`config.mk`:
```
export PLATFORM = asap7
export DESIGN_NAME = codec_rx_intf
export DESIGN_NICKNAME = d
export VERILOG_FILES = /design/src/rtl/codec_rx_intf.sv
export SDC_FILE = /design/constraint.sdc
export NUM_CORES = 1
export LEC_CHECK = 0
export BUFFER_PORTS_ARGS = -buffer_cell BUFx4_ASAP7_75t_R
export CAP_MARGIN = 20
export CORE_MARGIN = 2.5
export CORE_UTILIZATION = 25
export CORNER = BC
export CTS_BUF_LIST = BUFx16f_ASAP7_75t_R
export DETAILED_ROUTE_END_ITERATION = 12
export PLACE_DENSITY = 0.39
export SYNTH_ARGS = -nofsm -noshare
export SYNTH_HDL_FRONTEND = slang
export SYNTH_SLANG_ARGS = --single-unit
```
`constraint.sdc`:
```
# times in ps, capacitances in fF
create_clock -name clk -period 280 [get_ports clk]
set_input_delay 84 -clock clk [delete_from_list [all_inputs] [get_ports clk]]
set_output_delay 84 -clock clk [all_outputs]
set_load 3 [all_outputs]
```
`src/rtl/codec_rx_intf.sv`:
```
// codec_rx_intf
//   Master-mode serial audio receiver. Derives the codec bit clock (SCLK) and
//   word clock (LRCLK) from a free-running 10-bit frame counter, deserializes
//   SDout into 16-bit signed left/right samples and presents each pair with a
//   one-cycle vld strobe once per 1024-clk frame. The first DISCARD_FRAMES
//   complete frames after reset are dropped while the codec settles.
//
// Ports
//   clk         system clock
//   rst_n       synchronous, active-low reset
//   SDout       serial data from codec, MSB first, asynchronous to clk
//   SCLK        bit clock to codec, period 32 clk
//   LRCLK       word clock to codec, low = left half, high = right half
//   lft_chnnl   signed left sample, two's complement
//   rght_chnnl  signed right sample, two's complement
//   vld         one-cycle strobe, new lft_chnnl/rght_chnnl pair valid

module codec_rx_intf #(
    parameter int DISCARD_FRAMES = 2
) (
    input  logic        clk,
    input  logic        rst_n,
    input  logic        SDout,
    output logic        SCLK,
    output logic        LRCLK,
    output logic [15:0] lft_chnnl,
    output logic [15:0] rght_chnnl,
    output logic        vld
);

    localparam logic [3:0] DISCARD_INIT = 4'(DISCARD_FRAMES);

    logic [9:0]  cnt;
    logic        sync1;
    logic        sync2;
    logic [15:0] lft_shft;
    logic [15:0] rght_shft;
    logic [3:0]  discard_cnt;
    logic        capture;
    logic        frame_end;

    // Sample two clk after the SCLK rising edge: SCLK is cnt[4] delayed one
    // clk, and the synchronizer adds another clk of latency on SDout.
    assign capture   = (cnt[4:0] == 5'b10001);
    assign frame_end = (cnt == 10'h3FF);

    // Timing base; SCLK/LRCLK are registered so they never glitch.
    always_ff @(posedge clk) begin
        if (!rst_n) begin
            cnt   <= 10'd0;
            SCLK  <= 1'b0;
            LRCLK <= 1'b0;
        end else begin
            cnt   <= cnt + 10'd1;
            SCLK  <= cnt[4];
            LRCLK <= cnt[9];
        end
    end

    always_ff @(posedge clk) begin
        if (!rst_n) begin
            sync1 <= 1'b0;
            sync2 <= 1'b0;
        end else begin
            sync1 <= SDout;
            sync2 <= sync1;
        end
    end

    // Each half shifts exactly 16 bits, so at frame end the registers hold a
    // complete word without needing to be cleared between frames.
    always_ff @(posedge clk) begin
        if (!rst_n) begin
            lft_shft  <= 16'h0000;
            rght_shft <= 16'h0000;
        end else if (capture) begin
            if (cnt[9]) begin
                rght_shft <= {rght_shft[14:0], sync2};
            end else begin
                lft_shft <= {lft_shft[14:0], sync2};
            end
        end
    end

    // Both channels load on the same edge so a pair is never split.
    always_ff @(posedge clk) begin
        if (!rst_n) begin
            lft_chnnl   <= 16'h0000;
            rght_chnnl  <= 16'h0000;
            vld         <= 1'b0;
            discard_cnt <= DISCARD_INIT;
        end else begin
            vld <= 1'b0;
            if (frame_end) begin
                if (discard_cnt == 4'd0) begin
                    lft_chnnl  <= lft_shft;
                    rght_chnnl <= rght_shft;
                    vld        <= 1'b1;
                end else begin
                    discard_cnt <= discard_cnt - 4'd1;
                end
            end
        end
    end

endmodule

```
Word level (Yosys, flattened, before mapping)
Index checks and enable logic that the tools add are counted.
{"block": "totals", "register_bits": 83, "input_bits": 3, "out_inout_bits": 35}
{"block": "op_classes", "addsub": 2, "n_eq_ne": 2, "n_mux": 1, "bitwise_logic": 2, "reduce_logical": 6}
{"op": "10-bit by 1-bit adder with 10-bit output (second input constant)", "count": 1}
{"op": "10-bit equality test (second input constant)", "count": 1}
{"op": "2-bit AND reduction", "count": 5}
{"op": "5-bit equality test (second input constant)", "count": 1}
{"op": "4-bit logical NOT", "count": 1}
{"op": "4-bit by 1-bit subtractor with 4-bit output (second input constant)", "count": 1}
{"op": "1-bit inverter", "count": 2}
{"op": "1-bit two-way mux", "count": 1}

Logic depth before layout (Yosys ltp)
Gate-level depths: netlist of run 1.
{"block": "depth", "ltp_word": 3, "mapped_depth": 6, "ltp_nobuf": 4}

Worst setup path before layout of run 1
Ideal clock, no wire load.
{"block": "synth_timing", "path_type": "register to register", "start": "register cnt[0]", "end": "register cnt[9]", "t_arrival_ps": 171.3, "t_required_ps": 264.8, "path_slack_ps": 93.5, "path_stages_with_launch": 7, "path_buffers": 2, "period_less_slack_ps": 186.5, "cell_sequence": "DFFHQNx1 OR5x1 BUFx6f NOR2x2 BUFx6f AO21x1 AND3x2"}
{"block": "synth_between", "elab_chain_len": 1}
{"element": "from (decl)", "line": "33", "rtl": "logic [9:0] cnt;"}
{"element": "from (signal assigned)", "line": "54", "rtl": "cnt <= cnt + 10'd1;"}
{"element": "10-bit by 1-bit adder with 10-bit output", "line": "54"}
No other way between the ends.
A chain may end at the register's enable or synchronous reset.

Worst setup path after layout of run 1
{"block": "layout_timing", "start": "register cnt[0]", "end": "register lft_chnnl[0]"}
{"block": "layout_between", "elab_chain_len": 2}
{"element": "10-bit equality test", "line": "45", "rtl": "assign frame_end = (cnt == 10'h3FF);"}
{"element": "2-bit AND reduction (no line)"}
{"element": "to (signal assigned)", "line": "96", "rtl": "lft_chnnl <= lft_shft;"}
{"element": "to (decl)", "line": "26", "rtl": "output logic [15:0] lft_chnnl,"}
No other way between the ends.

==> results.py, run 1 <==
metrics = {
    "status": {
        "run_status": "completed",
    },
    "timing": {
        "hold_viol_final": 0,
        "fmax_ghz": 4.32,
        "period_share": 0.827,
        "tightest_slew_ps": 114,
        "setup_ws_ps": 48.5,
        "timing.slew.headroom": 0.644,
        "fin_worst_skew_ps": 2.71,
        "finalSetupViolCount": 0,
        "fin_crit_ps": 232,
        "rsz0062_at_grt": "no",
        "drv_slew": 0,
        "tns_ps": 0,
    },
    "detailed_routing": {
        "post_drt_via_cell_ratio": 5.89,
        "drt_iter0_markers": 63,
        "drt_wl_total_um": 902,
        "wl_m2_um": 422,
        "top_signal_layer_used": "M5",
        "dr_wl_m4_um": 50,
        "vias": 2926,
        "wl_m3_um": 397,
        "drtPass1Iterations": 4,
        "drt.antenna.violating_nets": 0,
        "drcViolationCount": 0,
        "routedWlPerCell_um": 1.81,
    },
    "worst_hold_path": {
        "hold_class": "flop to flop",
        "whs_endpoint": "sync2",
        "min-delay-start": "sync1",
        "hold_depth": 2,
    },
    "placement": {
        "portBuffers": 37,
        "placed_area_sq_um": 53.0,
        "dp_slack_ps": 44.4,
        "gp_congestion": 0.505,
        "dpl.hpwl_um": 561,
    },
    "power": {
        "peakVddDrop_uv": 5230,
        "leakage_nw": 40.3,
        "cellPowerDensity_mw_per_mm2": 18000,
    },
    "worst_setup_path": {
        "cp_slowest_cell": "NAND2x2",
        "cp_max_fo": 32,
        "critPathMaxStageDelay_ps": 53,
        "cp-end-kind": "flop",
        "r2r_start": "cnt[0]",
        "r2r_slack_ps": 48,
        "r2r_end": "lft_chnnl[0]",
        "critPathKind": "flop to flop",
        "cp.arrival_ps": 259,
        "critPathLaunchType": "flop",
        "ff2ff_path_depth": 4,
        "path_cells": "OR5x1, NOR2x2, NAND2x2, OA211x2",
        "cp.required_ps": 307,
    },
    "clock_tree": {
        "clkLatencyLatePin_ps": 38,
        "ctsHoldBuffers": 0,
        "cts_resized": 0,
        "cts_tree": "done",
        "htreeDepth": 3,
        "cts_sinks": 83,
        "cts_buffers": 9,
        "clk_path_buf_depth": 2,
        "cts_root_buf": "BUFx16f",
        "cts_setup_buffers": 0,
        "clk_pin_slew_worst_paths_ps": 8,
    },
    "global_route": {
        "first_global_vias": 2704,
        "grt_pass1_wl_um": 1410,
        "grt_start_max_net_pins": 84,
        "grt_overflow": 0,
        "grt.total_usage": 0.0310,
    },
    "floorplanning": {
        "io_pins": 38,
        "initial_core_util": 0.259,
        "fp.dieW_um": 18.9,
        "dieArea_sq_um": 358,
        "core_area_sq_um": 187,
        "die_h_um": 18.9,
        "rows": 50,
    },
    "logic_synthesis": {
        "ys_ff_latch": 83,
        "synth-seq-area-share": 0.499,
        "avgSynthCellArea_sq_um": 0.132,
        "synth.net_count": 369,
        "synth_area_sq_um": 48.5,
        "syn_inst": 366,
        "yosysUniqueCellTypes": 26,
        "ys_warn_count": 1,
    },
    "cells_and_area": {
        "final_layout_size_suffix_gt1_frac": 0.365,
        "insertedDiodeCount": 0,
        "stdcell_area_sq_um": 56.8,
        "fin_util": 0.303,
        "syn_to_final_growth_pct": 17.3,
        "nets": 395,
    },
    "job": {
        "drv_cap": 0,
    },
}
==> where the power goes <==
group	internal [mW]	total, mW	switching [mW]
Clock	0.360	0.554	0.193
Sequential	0.452	0.455	0.00275
Combinational	0.00464	0.0119	0.00722
==> cell usage after synthesis, drive strengths merged <==
master,count,share of area
AND5,1,0.0024
AND2,10,0.018
OA211,67,0.16
AO21,33,0.060
OAI21,3,0.0072
DFFHQN,83,0.50
OR5,3,0.0072
AND3,8,0.015
AND4,2,0.0042
NAND2,38,0.070
NOR2,2,0.0048
OR4,1,0.0021
OA21,1,0.0021
AOI21,1,0.0024
XNOR2,2,0.0066
INV,77,0.069
XOR2,2,0.0066
OR3,3,0.0057
BUF,27,0.053
OR2,2,0.0036
==> stage by stage <==
stage | power, mW | hold slack [ps] | instances
floorplan | 0.478 | 41.3 | 366
global placement | 0.479 | 41.9 | 481
detailed placement | 0.479 | 41.7 | 481
CTS | 1.03 | 42.1 | 497
global route | 1.04 | 42.9 | 497
finish | 1.02 | 42.1 | 497
==> worst max-delay path by stage <==
stage               startpoint              to
floorplan               cnt[0]          cnt[9]
global placement        cnt[0]   lft_chnnl[11]
detailed placement      cnt[0]   lft_chnnl[10]
CTS                     cnt[0]  rght_chnnl[15]
global route            cnt[0]  rght_chnnl[12]
finish                  cnt[0]    lft_chnnl[0]
==> cell type report <==
| type | count | area [sq um] |
|---|---|---|
| Timing Repair Buffer | 42 | 4.21 |
| Tap cell | 100 | 2.92 |
| Clock buffer | 11 | 3.53 |
| Multi-Input combinational cell | 179 | 18.3 |
| Sequential cell | 83 | 24.2 |
| Inverter | 77 | 3.37 |
| Clock inverter | 5 | 0.277 |
| Fill cell | 868 | 131 |
==> state kept, by name, indices dropped and copies added, names as in the netlist <==
register     cells
sync2            1
sync1            1
SCLK             1
lft_shft        16
rght_shft       16
cnt             10
rght_chnnl      16
lft_chnnl       16
vld              1
discard_cnt      4
LRCLK            1
==> kinds of logic after synthesis <==
group | Yosys count | synth area share
DFF | 83 | 0.499
buffers and inverters | 104 | 0.122
and+or+nand+nor | 70 | 0.133
AOI/OAI and AO/OA | 105 | 0.233
xor gates and xnor gates | 4 | 0.0132
==> cell usage in the layout (no fill, tap or decap), drive strengths merged, types with 2 or more instances in the layout <==
| cell type | count |
|---|---|
| DFFHQN | 83 |
| INV | 82 |
| OA211 | 67 |
| BUF | 53 |
| NAND2 | 38 |
| AO21 | 33 |
| AND2 | 10 |
| AND3 | 8 |
| OR5 | 3 |
| OAI21 | 3 |
| OR3 | 3 |
| AND4 | 2 |
| XNOR2 | 2 |
| OR2 | 2 |
| XOR2 | 2 |
| NOR2 | 2 |
==> routing by layer <==
metal	vias up	GRT usage
M1	1250	-
M2	1541	0.0713
M3	104	0.0546
M4	31	0.0131
M5	0	0.0133
M6	0	0
M7	-	0
==> worst max-delay path, delay by kind of cell, from the launching register on <==
kind | cells | cell delay, ps
AND/OR/NAND/NOR | 3 | 128
AO/OA/AOI/OAI | 1 | 32
flip-flops | 1 | 52
No activity file was read; power rests on OpenSTA's default activity.
==> inputs of run 2 (changes only) <==
Settings changed: ABC_AREA set to 1, PLACE_DENSITY 0.39 to 0.4.
Clock period 280 ps to 190 ps, I/O delays scaled along.
==> results.py, run 2 <==
metrics = {
    "status": {
        "run_status": "completed",
    },
    "floorplanning": {
        "dieArea_sq_um": 406,
        "initial_core_util": 0.257,
        "core_area_sq_um": 224,
        "die_h_um": 20.2,
        "io_pins": 38,
        "rows": 55,
        "fp.dieW_um": 20.2,
    },
    "cells_and_area": {
        "stdcell_area_sq_um": 67.4,
        "fillers": 1018,
        "final_common_cell": "DFFHQNx1",
        "insertedDiodeCount": 0,
        "layout_common_cells": "DFFHQNx1, INVx1, OAI21x1",
        "finalNonFillerCells": 568,
        "nets": 456,
        "fin_util": 0.301,
        "final_layout_size_suffix_gt1_frac": 0.210,
        "syn_to_final_growth_pct": 17.5,
    },
    "detailed_routing": {
        "vias": 3214,
        "drtPass1Iterations": 3,
        "dr_wl_m4_um": 62,
        "drcViolationCount": 0,
        "drt_iter0_markers": 72,
        "drt_wl_total_um": 1000,
        "top_signal_layer_used": "M5",
        "wl_m3_um": 463,
        "wl_m2_um": 448,
        "routedWlPerCell_um": 1.76,
        "post_drt_via_cell_ratio": 5.66,
        "drt.antenna.violating_nets": 0,
    },
    "logic_synthesis": {
        "synth.net_count": 415,
        "synth_most_common_cell": "DFFHQNx1",
        "async_reset_ff_frac": 0,
        "yosysUniqueCellTypes": 25,
        "yosys.area.top_type": "DFFHQNx1",
        "ys_top_cells_by_count": "DFFHQNx1, INVx1, OAI21x1, AOI21x1, NAND3x1",
        "synthTopCellsByArea": "DFFHQNx1, OAI21x1, AOI21x1, NAND3x1, INVx1",
        "synth_area_sq_um": 57.4,
        "synth_flop_cell": "DFFHQNx1",
        "synth-seq-area-share": 0.422,
        "ys_ff_latch": 83,
        "avgSynthCellArea_sq_um": 0.139,
        "synth_top_cell_area_share": 0.422,
        "syn_inst": 412,
        "ys_warn_count": 1,
    },
    "power": {
        "finalPower_mw": 1.49,
        "power_frac_comb": 0.032,
        "cellPowerDensity_mw_per_mm2": 22100,
        "intPower_mw": 1.17,
        "leakage_nw": 41.2,
        "seq_power_share": 0.448,
        "p_sw_mw": 0.321,
        "peakVddDrop_uv": 7650,
        "clkPwrFrac": 0.520,
        "switching_share": 0.215,
    },
    "timing": {
        "tightest_slew_ps": 76.1,
        "tns_ps": 0,
        "fin_crit_ps": 183,
        "period_share": 0.961,
        "finalSetupViolCount": 0,
        "fmax_ghz": 5.48,
        "setup_ws_ps": 7.40,
        "holdWs_ps": 31.4,
        "rsz0062_at_grt": "no",
        "fin_worst_skew_ps": 3.19,
        "hold_viol_final": 0,
        "timing.slew.headroom": 0.762,
        "drv_slew": 0,
    },
    "global_route": {
        "grt_start_max_net_pins": 36,
        "grt_pass1_wl_um": 1660,
        "grt_overflow": 0,
        "first_global_vias": 3262,
        "grt.total_usage": 0.0318,
    },
    "clock_tree": {
        "cts_sinks": 83,
        "clk_path_buf_depth": 2,
        "cts_setup_buffers": 0,
        "cts_resized": 0,
        "cts_tree": "done",
        "clk_pin_slew_worst_paths_ps": 10,
        "cts_buffers": 9,
        "clkLatencyLatePin_ps": 38,
        "htreeDepth": 3,
        "cts_root_buf": "BUFx16f",
        "ctsHoldBuffers": 0,
    },
    "worst_setup_path": {
        "cp-end-kind": "flop",
        "cp.arrival_ps": 207,
        "ff2ff_path_depth": 7,
        "critPathKind": "flop to flop",
        "critPathLaunchType": "flop",
        "cp_max_fo": 20,
        "cp.required_ps": 215,
    },
    "placement": {
        "dp_slack_ps": 10.3,
        "gp_congestion": 0.498,
        "placed_area_sq_um": 63.9,
        "portBuffers": 37,
        "dp.cells": 552,
        "dpl.hpwl_um": 743,
    },
    "job": {
        "drv_cap": 0,
    },
    "worst_hold_path": {
        "hold_class": "flop to flop",
        "hold_depth": 1,
    },
}
run 2: cell types whose count changed after synthesis, moves of 4 or more:
cell / change
AND2x2: -6
AO21x1: -32
AOI21x1: +65
BUFx6f: -4
NAND2x1: -25
NAND3x1: +36
NOR2x1: +8
OA211x2: -67
OAI21x1: +64
run 2: cell families (layout without fill, tap and decap cells):
kind of cell	Yosys count	after routing	share of synthesized area
XOR/XNOR	2	2	0.00559
AO/OA/AOI/OAI	137	137	0.278
flip-flops	83	83	0.422
buffers and inverters	111	157	0.116
AND/OR/NAND/NOR	79	79	0.178
run 2: worst max-delay path, cell delays in order, from the launching register on:
cell      delay [ps]
DFFHQNx1          49
NOR2x2            14
NAND2x2           21
NOR2x2            19
NAND2x2           14
BUFx6f            21
OAI21x1           12
NAND3x1           12
run 2: cell type report:
type,instances,area [sq um],share of cell area
Inverter,81,3.62,0.0536
Tap cell,110,3.21,0.0476
Multi-Input combinational cell,218,26.5,0.393
Timing Repair Buffer,60,6.31,0.0936
Clock inverter,6,0.365,0.00541
Sequential cell,83,24.2,0.359
Clock buffer,10,3.21,0.0476
run 2: path summary, 6_finish.rpt:
| check | from | to | slack (ps) |
|---|---|---|---|
| worst min-delay path | sync1 | sync2 | 31 |
| worst max-delay path | cnt[1] | discard_cnt[1] | 7 |
| worst min register to register | sync1 | sync2 | 31 |
| worst max register to register | cnt[1] | discard_cnt[1] | 7 |
run 2: layer usage:
| metal | up-vias | global-route usage |
|---|---|---|
| M7 | - | 0 |
| M6 | 0 | 0 |
| M5 | 0 | 0.00993 |
| M4 | 28 | 0.0158 |
| M3 | 68 | 0.0595 |
| M2 | 1723 | 0.0703 |
| M1 | 1395 | - |
run 2: power by group through the flow:
stage	Combinational (mW)	Clock [mW]	Sequential, mW
finish	0.0475	0.774	0.668
global route	0.0504	0.810	0.667
CTS	0.0482	0.792	0.668
detailed placement	0.0481	0	0.685
global placement	0.0480	0	0.685
floorplan	0.0379	0	0.686
